--- src/rtl/vga_pkg.sv ---
// Shared VGA constants: image geometry, frame-buffer address width and the colour-bar palette.
package vga_pkg;

   localparam int unsigned c_img_cols  = 320;
   localparam int unsigned c_img_rows  = 240;
   localparam int unsigned c_nb_addr   = 17;
   localparam int unsigned c_bar_width = 40;
   localparam int unsigned c_nb_bars   = 8;

   typedef logic [11:0] rgb444_t;

   typedef enum logic [2:0] {
      BAR_WHITE,
      BAR_YELLOW,
      BAR_CYAN,
      BAR_GREEN,
      BAR_MAGENTA,
      BAR_RED,
      BAR_BLUE,
      BAR_BLACK
   } bar_t;

   function automatic rgb444_t bar_color(input bar_t b);
      case (b)
         BAR_WHITE:   return 12'hFFF;
         BAR_YELLOW:  return 12'hFF0;
         BAR_CYAN:    return 12'h0FF;
         BAR_GREEN:   return 12'h0F0;
         BAR_MAGENTA: return 12'hF0F;
         BAR_RED:     return 12'hF00;
         BAR_BLUE:    return 12'h00F;
         default:     return 12'h000;
      endcase
   endfunction

endpackage

--- src/rtl/vga_colorbars.sv ---
// Combinational colour-bar generator: eight bars, each c_bar_width columns wide.
module vga_colorbars
   import vga_pkg::*;
(
   input  logic [9:0]  i_col,
   output logic [11:0] o_color
);

   bar_t w_bar;

   // Bar index is col/40, found by threshold compares instead of a divider.
   always_comb begin
      w_bar = BAR_WHITE;
      for (int unsigned i = 1; i < c_nb_bars; i++) begin
         if ({22'd0, i_col} >= i * c_bar_width)
            w_bar = bar_t'(i[2:0]);
      end
   end

   assign o_color = bar_color(w_bar);

endmodule

--- src/rtl/vga_frame_reader.sv ---
// Reads an RGB444 frame buffer (or colour bars) in step with the VGA timing generator,
// delaying syncs by one pixel so they stay aligned with the colour outputs.
module vga_frame_reader #(
   parameter int unsigned c_img_cols  = vga_pkg::c_img_cols,
   parameter int unsigned c_img_rows  = vga_pkg::c_img_rows,
   parameter int unsigned c_nb_addr   = vga_pkg::c_nb_addr,
   parameter logic [11:0] c_bg_color  = 12'h000,
   parameter logic        c_synch_act = 1'b0
) (
   input  logic                 rst,
   input  logic                 clk,
   input  logic                 new_pxl,
   input  logic                 visible_in,
   input  logic                 hsync_in,
   input  logic                 vsync_in,
   input  logic [9:0]           col,
   input  logic [9:0]           row,
   input  logic                 test_mode,
   input  logic [11:0]          mem_dout,
   output logic [c_nb_addr-1:0] mem_addr,
   output logic [3:0]           red,
   output logic [3:0]           green,
   output logic [3:0]           blue,
   output logic                 hsync,
   output logic                 vsync,
   output logic                 frame_end
);

   localparam logic [9:0] c_cols_w = 10'(c_img_cols);
   localparam logic [9:0] c_rows_w = 10'(c_img_rows);

   logic                 w_in_img;
   logic [c_nb_addr-1:0] w_addr;
   vga_pkg::rgb444_t     w_bar;
   vga_pkg::rgb444_t     w_color;

   logic                 r_vis_d;
   logic                 r_img_d;
   logic                 r_hs_d;
   logic                 r_vs_d;
   logic                 r_test;
   vga_pkg::rgb444_t     r_bar_d;
   vga_pkg::rgb444_t     r_mem_q;

   assign w_in_img = visible_in && (col < c_cols_w) && (row < c_rows_w);
   // row*320 + col as row*256 + row*64 + col
   assign w_addr   = (c_nb_addr'(row) << 8) + (c_nb_addr'(row) << 6) + c_nb_addr'(col);

   vga_colorbars u_bars (
      .i_col   (col),
      .o_color (w_bar)
   );

   always_ff @(posedge clk or posedge rst) begin
      if (rst) begin
         mem_addr <= '0;
         r_vis_d  <= 1'b0;
         r_img_d  <= 1'b0;
         r_hs_d   <= ~c_synch_act;
         r_vs_d   <= ~c_synch_act;
         r_bar_d  <= '0;
         r_test   <= 1'b0;
      end else if (new_pxl) begin
         if (w_in_img)
            mem_addr <= w_addr;
         r_vis_d <= visible_in;
         r_img_d <= w_in_img;
         r_hs_d  <= hsync_in;
         r_vs_d  <= vsync_in;
         r_bar_d <= w_bar;
         // Mode only changes at the frame origin so a frame is never split.
         if (col == '0 && row == '0)
            r_test <= test_mode;
      end
   end

   // Read data arrives on the edge between two pixel enables.
   always_ff @(posedge clk or posedge rst) begin
      if (rst)
         r_mem_q <= '0;
      else if (!new_pxl)
         r_mem_q <= mem_dout;
   end

   always_comb begin
      w_color = '0;
      if (r_vis_d) begin
         if (!r_img_d)
            w_color = c_bg_color;
         else if (r_test)
            w_color = r_bar_d;
         else
            w_color = r_mem_q;
      end
   end

   always_ff @(posedge clk or posedge rst) begin
      if (rst) begin
         {red, green, blue} <= '0;
         hsync              <= ~c_synch_act;
         vsync              <= ~c_synch_act;
         frame_end          <= 1'b0;
      end else begin
         frame_end <= 1'b0;
         if (new_pxl) begin
            {red, green, blue} <= w_color;
            hsync              <= r_hs_d;
            vsync              <= r_vs_d;
            frame_end          <= (r_vs_d == c_synch_act) && (vsync != c_synch_act);
         end
      end
   end

endmodule

--- config.mk ---
export PLATFORM = asap7
export DESIGN_NAME = vga_frame_reader
export DESIGN_NICKNAME = d
export VERILOG_FILES = /design/src/rtl/vga_pkg.sv /design/src/rtl/vga_colorbars.sv /design/src/rtl/vga_frame_reader.sv
export SDC_FILE = /design/constraint.sdc
export NUM_CORES = 1
export LEC_CHECK = 0
export BUFFER_PORTS_ARGS = -buffer_cell BUFx2_ASAP7_75t_R
export CAP_MARGIN = 5
export CORE_MARGIN = 1
export CORE_UTILIZATION = 46
export CORNER = TC
export DETAILED_ROUTE_END_ITERATION = 7
export PLACE_DENSITY = 0.7
export SETUP_SLACK_MARGIN = 30.0
export SLEW_MARGIN = 20
export SYNTH_ARGS = -nofsm -noshare
export SYNTH_HDL_FRONTEND = slang
export SYNTH_SLANG_ARGS = --single-unit
--- constraint.sdc ---
# times in ps, capacitances in fF
create_clock -name clk -period 570 [get_ports clk]
set_input_delay 85.5 -clock clk [delete_from_list [all_inputs] [get_ports clk]]
set_output_delay 85.5 -clock clk [all_outputs]
set_load 2 [all_outputs]
# Yosys cells after proc, flatten, opt, wreduce, memory -nomap -nowiden
# Cells that the tools add are included.
[op_classes]
reduce_logical = 9
muxes = 12
add_sub_neg = 2
n_eq_ne = 6
magnitude_cmp = 9
bitwise_logic = 1
[ops]
columns = ["op", "n"]
rows = [
  ["$pmux W12 S7", 1],
  ["$mux W12", 3],
  ["$ge A10 B8 Y1 const B", 3],
  ["$ge A10 B7 Y1 const B", 2],
  ["$logic_not A10 Y1", 2],
  ["$add A17 B10 Y17", 1],
  ["$add A17 B16 Y17", 1],
  ["$mux W3", 4],
  ["$ge A10 B6 Y1 const B", 1],
  ["$ge A10 B9 Y1 const B", 1],
  ["$lt A10 B8 Y1 const B", 1],
  ["$lt A10 B9 Y1 const B", 1],
  ["$eq A3 B3 Y1 const B", 3],
  ["$eq A3 B2 Y1 const B", 2],
  ["$logic_and A1 B1 Y1", 4],
  ["$mux W2", 2],
  ["$reduce_and A2 Y1", 2],
  ["$eq A3 B1 Y1 const B", 1],
  ["$logic_not A3 Y1", 1],
  ["$mux W1", 2],
  ["$not A1 Y1", 1],
]
[word_totals]
inputBits = 39
out_inout_bits = 32
reg_bits = 61

# Longest topological paths before layout
# Gate-level depths: netlist of run 1.
[depth]
word_depth = 10
depth_mapped = 11
depth_no_buf = 10

# By module
# From an unflattened synthesis of run 1, not the netlist that was laid out.
[hier_totals]
hier_cells = 372
area_unflattened_um2 = 53.377
[by_module_without_submodules]
columns = ["module", "cells_per_inst", "seq_area_each_um2", "instances", "area_each_um2"]
rows = [
  ["vga_frame_reader", 339, 23.124, 1, 50.534],
  ["vga_colorbars", 33, 0.000, 1, 2.843],
]

# Worst setup path after synthesis of run 1
# OpenSTA, ideal clock, no wires.
[synth_timing]
path_type = "in2reg"
from = "input port col[7]"
to = "register mem_addr[15]"
arrival_time_ps = 384.8
setup_slack_ps = 177.4
setup_time_ps = 7.8
path_stages = 11
cell_sequence = "BUFx2 XOR2x2 AND2x2 FAx1 INVx1 MAJx2 MAJx2 AO21x1 OA21x2 OR4x1 AO31x2"
[synth_between]
elab_chain_cells = 4
[synth_lines]
columns = ["item", "line", "text"]
rows = [
  ["from (decl)", "vga_frame_reader.sv:16", "input logic [9:0] col,"],
  ["$lt A10 B9 Y1", "vga_frame_reader.sv:45", "assign w_in_img = visible_in && (col < c_cols_w) && (row < c_rows_w);"],
  ["$logic_and A1 B1 Y1 (2 in series)", "vga_frame_reader.sv:45", ""],
  ["$reduce_and A2 Y1 (no source line)", "--", ""],
  ["to (signal assigned)", "vga_frame_reader.sv:65", "mem_addr <= w_addr;"],
  ["to (decl)", "vga_frame_reader.sv:20", "output logic [c_nb_addr-1:0] mem_addr,"],
]
# Parallel ways exist; a longest one is shown, timed or not.
# A chain may end at the register's enable or synchronous reset.

# Worst setup path after layout of run 1
[layout_timing]
from = "input port row[3]"
to = "register mem_addr[15]"
[layout_between]
elab_chain_cells = 3
[layout_lines]
columns = ["item", "line", "text"]
rows = [
  ["from (decl)", "vga_frame_reader.sv:17", "input logic [9:0] row,"],
  ["parallel branches: the longest is 3 deep, another holds $add A17 B16 Y17", "--", ""],
]
# Several ways; the timed one is not identified.

==> impl_results.md, run 1 <==
- 1st-iter DRT viols: 79
- Tightest Hold Check Type: in2async
- I/O Pins: 71
- Global-route wire length before repair: between 1000 and 1500 um
- Largest net degree at the start of global routing: 35
- Reg clk slew, reported paths: 48 ps
- Vias/cell: between 6 and 7
- Clock latency on the worst-skew pair: 59 ps
- Final instance area: 54.78 um2
- Die Y: 11.98 um
- Hold buffers post-CTS: 0
- Most used cell, CP: MAJx2
- Vias in the first global route: between 3000 and 4000
- Core Footprint: between 90 and 100 um2
- Total gr overflow: 0
- Fin util: 0.5672
- # Max-Cap Violations: 0
- Routed wire length: 882 um
- Critical Path RT: around 630 ps
- Area occupied by multi-input gates: about 22 um2
- Post-Route Setup TNS: 0 ps
- Die area: approximately 140 um2
- Final nets: 486
- Max FO, Critical Path: 6
- Die Width: 11.98 um
- TritonCTS Sinks: 52
- Antenna viol nets, final: 0
- Critical path capture point type: flip-flop
- Final Hold Viols: 0
- Critical path's top delay family: adder cells
- Port Buffers: 70
- Post-layout min period: between 300 and 400 ps
- Fill cells: ~560
- HPWL after DPL: about 690 um
- Static leakage: ~37 nW
- Synth cell types: 34
- Max stage delay on crit path: between 100 and 150 ps
- 1st-pass router iterations: 3
- Cells along the critical path: BUFx2 -> INVx1 -> FAx1 -> MAJx2 -> MAJx2 -> AO21x1 -> OA21x2 -> OR4x1 -> AO31x2
- # setup viols final: 0
- Register area share after synthesis: 0.4300
- DRC Markers: 0
- Achievable clock frequency: 2742 MHz
- Slew @ Worst Pin: approximately 190 ps
- CTS resizes: 0
- Critical path data arrival time: between 400 and 500 ps
- CP Launch Type: input pin
- Placed Area: between 50 and 60 um2
- Htree depth: 2
- Hold_ws: 36.56 ps
- Routed via count: about 3200
- Slowest CP cell: FAx1
- Yosys reg bits: 52
- Outcome: finished, final reports clean
- Final period util: 0.6397
- Row cnt: 36
- Share of cells above drive strength 1: 0.3964
- Setup Crit Path Kind: in2reg
- CTS max path bufs: 2
- Max IR drop VDD: ~1500 uV
- Worst clock skew: about 5.3 ps
- Post-DR wirelength/cell: ~1.7 um
- Post-CTS Setup Inserts: 0
- CP Buf/Inv Count: 2
- Register area: 19.71 um2
- Layout area overhead: 19.50%
- CTS tree: built
- Post-Syn Instances: approximately 330
- # diodes: 0
- Total GRT Usage: 0.07584
- Root buffer cell: BUFx2
- Final Max Slew Viols: 0
- Effective utilization at floorplan: 0.4746
- Avg Cell Area, Syn: approximately 0.14 um2
- Yosys warns: 1
- RSZ-0062 raised after global routing: false
- GPL Wtd Cong: approximately 0.53
- Num CTS Buffers: 5
- PD cells: about 4700 mW/mm2
- Synthesized area: roughly 46 um2
- Slew HR: 0.4209
[synth_stat cells, drive strengths merged]
cell | n | area share
AO211 | 1 | 0.0051
AO22 | 1 | 0.0029
XOR2 | 8 | 0.028
AO31 | 2 | 0.010
AO21 | 26 | 0.050
OR3 | 4 | 0.0076
OA22 | 2 | 0.0064
DFFASRHQN | 52 | 0.43
XNOR2 | 12 | 0.043
AOI22 | 1 | 0.0032
AND3 | 7 | 0.013
AND2 | 17 | 0.034
AO32 | 1 | 0.0025
TIEHI | 1 | 0.00095
OR2 | 9 | 0.017
OA21 | 34 | 0.076
NAND2 | 26 | 0.050
AND4 | 1 | 0.0025
INV | 57 | 0.055
BUF | 16 | 0.031
MAJ | 8 | 0.023
NOR3 | 1 | 0.0035
OR5 | 1 | 0.0025
OAI21 | 6 | 0.015
FA | 4 | 0.018
OR4 | 7 | 0.016
OA211 | 3 | 0.0076
NOR2 | 5 | 0.0095
AOI21 | 15 | 0.038
[logic make-up after synthesis]
logic type,Yosys count,synth area share
other,1,0.0009542
DFF,52,0.4300
and+or+nand+nor,78,0.1552
adders and majority gates,12,0.04071
xor gates and xnor gates,20,0.07125
buffers and inverters,73,0.08524
AOI/OAI and AO/OA,92,0.2166
[sequential cells by signal (all words and copies together) (netlist names)]
| signal | count |
|---|---|
| mem_addr | 17 |
| r_mem_q | 12 |
| blue | 4 |
| green | 4 |
| red | 4 |
| r_bar_d | 3 |
| frame_end | 1 |
| hsync | 1 |
| r_hs_d | 1 |
| r_img_d | 1 |
| r_test | 1 |
| r_vis_d | 1 |
| r_vs_d | 1 |
| vsync | 1 |
[layer usage]
layer | wire [um] | part of all wire | vias up | track usage
M7 | 0 | 0 | - | 0
M2 | 319 | 0.36 | 1760 | 0.1655
M1 | - | - | 1217 | -
M6 | 0 | 0 | 0 | 0
M3 | 446 | 0.51 | 177 | 0.1555
M5 | 52 | 0.059 | 0 | 0.03227
M4 | 63 | 0.071 | 57 | 0.01738
[path summary, 6_finish.rpt]
| kind | slack [ps] | cells past startpoint | to | startpoint |
|---|---|---|---|---|
| worst max-delay path | 205 | 9 | mem_addr[15] | row[3] |
| worst min-delay path | 37 | 2 | mem_addr[2] | rst |
| worst max register to register | 303 | 4 | red[3] | r_test |
| worst min register to register | 56 | 1 | r_bar_d[3] | r_bar_d[3] |
| max in group asynchronous | 429 | 3 | mem_addr[15] | rst |
| min in group clk | 37 | 2 | r_mem_q[10] | mem_dout[10] |
[stage by stage]
step	power, mW	setup WS [ps]	instances
6_report	0.2562	205.4	516
5_1_grt	0.2652	193.8	516
4_1_cts	0.2576	205.6	516
3_5_place_dp	0.2111	138.4	508
3_3_place_gp	0.2103	148.6	508
2_1_floorplan	0.1864	177.4	379
[area by class of cell]
| class | count | area share |
|---|---|---|
| Clock inverter | 2 | 0.003460 |
| Multi-Input combinational cell | 202 | 0.4048 |
| Tap cell | 72 | 0.03833 |
| Sequential cell | 52 | 0.3599 |
| Inverter | 57 | 0.04605 |
| Timing Repair Buffer | 73 | 0.09795 |
| Tie cell | 52 | 0.04152 |
| Clock buffer | 6 | 0.007985 |
[where the power goes]
part	leakage (nW)	switching [mW]	internal, mW
registers	8.86	0.00720	0.102
logic	27.4	0.0484	0.0495
clock network	0.639	0.0361	0.0128
total	37.0	0.0917	0.165
[cells in the final DEF, fill, tap and decap left out]
cell type / Yosys / final
INVx6: 0 / 1
OR2x2: 9 / 9
INVx2: 1 / 2
AO21x1: 26 / 26
NOR2x1: 5 / 5
OA211x2: 3 / 3
AND4x2: 1 / 1
OA21x2: 34 / 34
OR5x1: 1 / 1
OR3x1: 4 / 4
NAND2x1: 26 / 26
AOI22x1: 1 / 1
OR4x1: 7 / 7
XOR2x2: 8 / 8
AND3x1: 7 / 7
BUFx2: 8 / 76
AO31x2: 2 / 2
AO32x1: 1 / 1
INVx3: 0 / 1
OA22x2: 2 / 2
XNOR2x1: 4 / 4
NOR3x1: 1 / 1
TIEHIx1: 1 / 52
AO211x2: 1 / 1
INVx1: 56 / 55
AOI21x1: 15 / 15
FAx1: 4 / 4
AND2x4: 1 / 1
AO22x1: 1 / 1
AND2x2: 16 / 16
OAI21x1: 6 / 6
XNOR2x2: 8 / 8
BUFx3: 6 / 3
MAJx2: 8 / 8
DFFASRHQNx1: 52 / 52
Power figures use the tool's default switching activity.
==> run 2: changes to the inputs <==
- ABC_AREA: unset -> 1
- PLACE_DENSITY: 0.7 -> 0.72
- clock period: 570 -> 290 ps (I/O delays scaled with it)
==> run 2 against run 1 <==
Setup slack lost 160 ps. Power up 110%. Sequential power is 95% higher. First-iteration DRC count increased by 3.8%. Routed wire length down 0.23%. Hold slack got worse by 30 ps. Clock power rose by 120%.
==> impl_results.md, run 2 <==
- Outcome: finished, final reports clean
- Row cnt: 37
- Hold_sp: col[3]
- Biggest regs: mem_addr x17, r_mem_q x12
- Asr flop ratio synth: 1.000
- Most numerous cell in the Yosys netlist: INVx1
- Register name with the most flops: mem_addr
- Effective utilization at floorplan: 0.4653
- Static leakage: around 40 nW
- Max IR drop VDD: about 3500 uV
- I/O Pins: 71
- DR WL M4: 92 um
- DRC Markers: 0
- Critical path capture point type: flip-flop
- RR Endpoint: blue[0]
- Max reg flops: 17
- Final nets: ~560
- Overall Power: 538.3 uW
- Area share of the largest cell type after synthesis: 0.4222
- Final cell count without fillers: 594
- Area occupied by multi-input gates: ~22 um2
- Register-to-Register Path Depth: 3
- Max FO, Critical Path: 2
- Routed wire length: ~880 um
- Antenna viol nets, final: 0
- Critical path data arrival time: 286 ps
- Fill cells: between 500 and 600
- Achievable clock frequency: 4085 MHz
- Top cells by area, synth: DFFASRHQNx1, AO21x1, NOR2x1
- Yosys reg bits: 52
- Slew @ Worst Pin: approximately 130 ps
- Final Hold Viols: 0
- Synth cell types: 29
- Final Max Slew Viols: 0
- Placed Area: 57.80 um2
- CTS resizes: 0
- Largest net degree at the start of global routing: 42
- R2R Path Start: r_test
- Reg clk slew, reported paths: around 49 ps
- Num CTS Buffers: 5
- Register area share after synthesis: 0.4222
- Total GRT Usage: 0.07682
- Final instance area: ~60 um2
- Root buffer cell: BUFx2
- Commonest non-fill, non-tap cell in the layout: BUFx2
- 1st-pass router iterations: 4
- Clock latency on the worst-skew pair: ~60 ps
- # diodes: 0
- Layout area overhead: 28.76%
- M2 Wirelength: between 300 and 400 um
- Synthesized area: ~47 um2
- Avg Cell Area, Syn: 0.1311 um2
- CTS max path bufs: 2
- Top Layer Used: M5
- PD cells: 8954 mW/mm2
- Yosys warns: 1
- Die Width: 12.07 um
- Vias in the first global route: between 3000 and 4000
- Htree depth: 2
- Slew HR: 0.6061
- Final period util: 0.8442
- Post-DR wirelength/cell: around 1.5 um
- TritonCTS Sinks: 52
- Die Y: between 10 and 15 um
- Share of cells above drive strength 1: 0.3231
- 1st-iter DRT viols: 82
- Hold_ws: 6.314 ps
- Core Footprint: between 100 and 150 um2
- RSZ-0062 raised after global routing: false
- Global-route wire length before repair: ~1500 um
- Most frequent cells in the layout: BUFx2, INVx1, DFFASRHQNx1, TIEHIx1, AO21x1
- CTS tree: built
- Critical Path RT: 331 ps
- HPWL after DPL: ~700 um
- # setup viols final: 0
- Hold EP: mem_addr[3]
- Post-synth top cells: INVx1, DFFASRHQNx1, AO21x1, NOR2x1, NAND2x1
- Register area: roughly 20 um2
- Area leader, netlist: DFFASRHQNx1
- Cell Count Post-Placement: about 570
- Tightest Hold Check Type: in2reg
- Port Buffers: 70
- Flop2flop setup slack: 66 ps
- Setup Crit Path Kind: in2reg
- CP Launch Type: input pin
- Worst clock skew: about 6.4 ps
- Vias/cell: 5.785
- Die area: around 150 um2
- Routed via count: between 3000 and 4000
- GPL Wtd Cong: 0.5727
- M3 wire len: between 400 and 500 um
- Top_reg_cell synth: DFFASRHQNx1
- Post-Syn Instances: around 360
- Post-layout min period: between 200 and 250 ps
- Cell count of the worst hold path: 2
- Total gr overflow: 0
- # Max-Cap Violations: 0
## run 2: cell types whose count changed in the layout (fill, tap and decap cells not counted), moves of 7 or more
| cell | previous run | this run |
|---|---|---|
| AO22x1 | 1 | 12 |
| BUFx3 | 3 | 24 |
| AND2x2 | 16 | 6 |
| XOR2x2 | 8 | 16 |
| AO21x1 | 26 | 49 |
| INVx1 | 55 | 72 |
| OA21x2 | 34 | 5 |
| OAI21x1 | 6 | 13 |
| BUFx2 | 76 | 96 |
| NOR2x1 | 5 | 46 |
## run 2: report_power, final
| part | internal, mW | switching [mW] |
|---|---|---|
| registers | 0.195 | 0.0181 |
| clock network | 0.0371 | 0.0724 |
| logic | 0.108 | 0.108 |
## run 2: worst max path at each step
stage / startpoint / to / slack [ps] / cells after the start
after global placement: col[8] / mem_addr[15] / -21 / 10
after detailed placement: row[2] / mem_addr[15] / -26 / 10
after floorplan: row[2] / mem_addr[15] / -22 / 9
final: col[8] / mem_addr[15] / 45 / 10
after CTS: row[2] / mem_addr[15] / 45 / 10
after global routing: row[1] / mem_addr[14] / 35 / 12
## run 2: timing repair
| action | 4_1_cts | 5_1_grt |
|---|---|---|
| setup buffers | 0 | 0 |
| endpoints found under the hold margin | 19 | 2 |
| hold buffers | 19 | 2 |
## run 2: cells by family (layout without fill, tap and decap cells)
| logic type | Yosys count | in the layout | synth area share |
|---|---|---|---|
| adders and majority gates | 6 | 6 | 0.02311 |
| DFF | 52 | 52 | 0.4222 |
| other | 1 | 52 | 0.0009369 |
| AOI/OAI and AO/OA | 91 | 91 | 0.2002 |
| and+or+nand+nor | 93 | 93 | 0.1786 |
| xor gates and xnor gates | 22 | 22 | 0.07683 |
| buffers and inverters | 91 | 204 | 0.09806 |
## run 2: metal layers
metal | up-vias | GRT usage
M1 | 1359 | -
M6 | 0 | 0
M7 | - | 0
M4 | 39 | 0.02621
M3 | 191 | 0.1596
M5 | 0 | 0.02599
M2 | 1847 | 0.1648
## run 2: metrics by stage
| step | setup slack, ps | util | setup TNS (ps) |
|---|---|---|---|
| global placement | -21.35 | 0.5760 | -85.70 |
| detailed placement | -25.54 | 0.5760 | -113.6 |
| CTS | 44.58 | 0.5976 | 0 |
| floorplan | -21.93 | - | -42.47 |
| finish | 45.19 | 0.5991 | 0 |
| global route | 34.73 | 0.5991 | 0 |
## run 2: area by class of cell
cell class / count / area share
timing repair buffer: 118 / 0.1526
clock buffer: 6 / 0.009459
multi-input combinational: 212 / 0.3718
sequential: 52 / 0.3279
tap: 74 / 0.03590
tie: 52 / 0.03784
inverter: 78 / 0.06088
clock inverter: 2 / 0.003638
## run 2: worst max-delay path, stage by stage
cell,delay [ps]
BUFx2,19
FAx1,53
INVx1,24
FAx1,25
MAJx2,33
OAI21x1,17
AOI21x1,16
OAI21x1,15
XOR2x2,29
OAI21x1,11
==> run 3: changes to the inputs <==
- PLACE_DENSITY: 0.72 -> 0.7
- clock period: 290 -> 250 ps (I/O delays scaled with it)
==> run 3 against run 2 <==
Sequential power is 16% higher. Critical path depth stayed put. Non-clock buffer count is 17 higher. Power is 20% higher. Sequential cell count stayed put. Register-to-register slack worse by 23 ps. Cell area is 4.4% higher. Sequential share of layout area is 1.4 points lower. Die area stayed put. Global-route usage is 0.42 points higher. Routed wire length is 6.5% higher. Hold slack worse by 1.7 ps.
==> impl_results.md, run 3 (synthesis results as in run 2) <==
- Outcome: finished, final reports clean
- Core Footprint: about 100 um2
- HPWL after DPL: 729.7 um
- Worst clock skew: between 7 and 8 ps
- M2 Resource Use GR: 0.1747
- Effective utilization at floorplan: 0.4653
- Critical path's top delay family: adder cells
- Cells along the critical path: BUFx12f -> FAx1 -> INVx1 -> FAx1 -> MAJx2 -> OAI21x1 -> AOI21x1 -> OAI21x1 -> XOR2x2 -> OAI21x1
- Layout area overhead: 34.42%
- M2 Wirelength: 334 um
- Vias in the first global route: about 3500
- R2R Path Start: r_test
- Most frequent cells in the layout: BUFx2, INVx1, DFFASRHQNx1, TIEHIx1, AO21x1
- DR WL M4: ~66 um
- Achievable clock frequency: roughly 4200 MHz
- M3 wire len: around 490 um
- Critical Path RT: between 200 and 300 ps
- Global-route wire length before repair: 1576 um
- GR peak layer: M2
- CP Buf/Inv Count: 2
- I/O Pins: between 70 and 80
- Num CTS Buffers: 5
- Die Y: 12.07 um
- M4 GRT Util: 0.01756
- CP Depth: 10
- Flop2flop setup slack: roughly 43 ps
- Max stage delay on crit path: between 50 and 60 ps
- Slew @ Worst Pin: about 110 ps
- GR Util M3: 0.1743
- Slowest CP cell: FAx1
- Final Hold Viols: 0
- 1st-pass router iterations: 3
- # diodes: 0
- Static leakage: about 44 nW
- Die area: 145.8 um2
- Final Max Slew Viols: 0
- Reg clk slew, reported paths: between 40 and 50 ps
- Setup crit end: mem_addr[15]
- Largest net degree at the start of global routing: between 40 and 50
- Max IR drop VDD: 4313 uV
- 1st-iter DRT viols: 80
- Post-CTS Setup Inserts: 0
- Tightest Hold Check Type: in2reg
- Setup Crit Path Kind: in2reg
- RR Endpoint: green[2]
- GPL Wtd Cong: 0.5455
- Die Width: about 12 um
- Vias/cell: ~5.6
- Row cnt: 37
- Final period util: 0.9412
- Critical path capture point type: flip-flop
- # setup viols final: 0
- Setup crit start: row[2]
- CTS max path bufs: 2
- Commonest non-fill, non-tap cell in the layout: BUFx2
- Register name with the most flops: mem_addr
- Cell Count Post-Placement: 578
- PD cells: roughly 10000 mW/mm2
- Post-layout min period: roughly 240 ps
- Register-to-Register Path Depth: 3
- Port Buffers: 70
- Total GRT Usage: 0.08097
- Clock latency on the worst-skew pair: roughly 59 ps
- CTS tree: built
- TritonCTS Sinks: 52
- Post-DR wirelength/cell: 1.534 um
- Total gr overflow: 0
- Slew HR: 0.6465
- Biggest regs: mem_addr x17, r_mem_q x12
- Share of cells above drive strength 1: 0.3482
- Antenna viol nets, final: 0
- Final instance area: around 63 um2
- Max reg flops: 17
- Placed Area: roughly 59 um2
- Max FO, Critical Path: 2
- DRC Markers: 0
- Critical path data arrival time: 276 ps
- Routed wire length: 937 um
- RSZ-0062 raised after global routing: true
- CP Launch Type: input pin
- Final cell count without fillers: ~610
- Most used cell, CP: OAI21x1
- # Max-Cap Violations: 0
- Routed via count: about 3400
- Root buffer cell: BUFx2
- Htree depth: 2
- Final nets: about 580
run 3: worst min-delay path by stage:
stage	startpoint	to	slack [ps]	cells after the start
detailed placement	rst	r_mem_q[9]	57	2
finish	mem_dout[9]	r_mem_q[9]	5	3
global placement	rst	r_mem_q[9]	57	2
floorplan	test_mode	r_test	42	2
global route	mem_dout[9]	r_mem_q[9]	0.7	3
CTS	mem_dout[9]	r_mem_q[9]	2	3
run 3: cell type report:
class	instances	area, um2
multi-input cells	212	22.35
clock inverters	1	0.1166
fillers	545	37.59
well taps	74	2.158
flip-flops and latches	52	19.71
repair buffers	135	11.68
inverters	78	3.718
clock buffers	7	0.7436
tie cells	52	2.274
run 3: where the power goes:
group | switching (mW) | internal (mW) | total, mW
Sequential | 0.0217 | 0.226 | 0.247
Clock | 0.0808 | 0.0536 | 0.134
Combinational | 0.129 | 0.138 | 0.267
Total | 0.231 | 0.417 | 0.648
run 3: worst register-to-register path: stages, from the launching register on:
cell	delay (ps)
DFFASRHQNx1	105
BUFx3	41
AO21x1	21
AO22x1	21
run 3: metal layers:
| metal | vias to the layer above | share of wire |
|---|---|---|
| M7 | - | 0 |
| M6 | 0 | 0 |
| M5 | 0 | 0.046 |
| M4 | 46 | 0.070 |
| M3 | 153 | 0.53 |
| M2 | 1852 | 0.36 |
| M1 | 1391 | - |
run 3: repair_timing:
action                                  in CTS  in global routing
hold buffers                                24                  1
endpoints found under the hold margin       34                  1
pin swaps                                    7                  9
endpoints found under the setup margin       7                  6
resized for setup                           26                  2
run 3: stage by stage:
stage          TNS [ps]  power, mW    util  setup slack (ps)  hold WS [ps]
6_report              0     0.6484  0.6254             14.70         4.643
5_1_grt               0     0.6741  0.6254             8.273        0.6974
4_1_cts               0     0.6515  0.6234             15.15         2.091
3_5_place_dp     -403.2     0.5095  0.5867            -61.32         56.91
3_3_place_gp     -354.3     0.5066  0.5867            -53.61         56.89
2_1_floorplan    -232.8     0.4254       -            -55.51         41.81
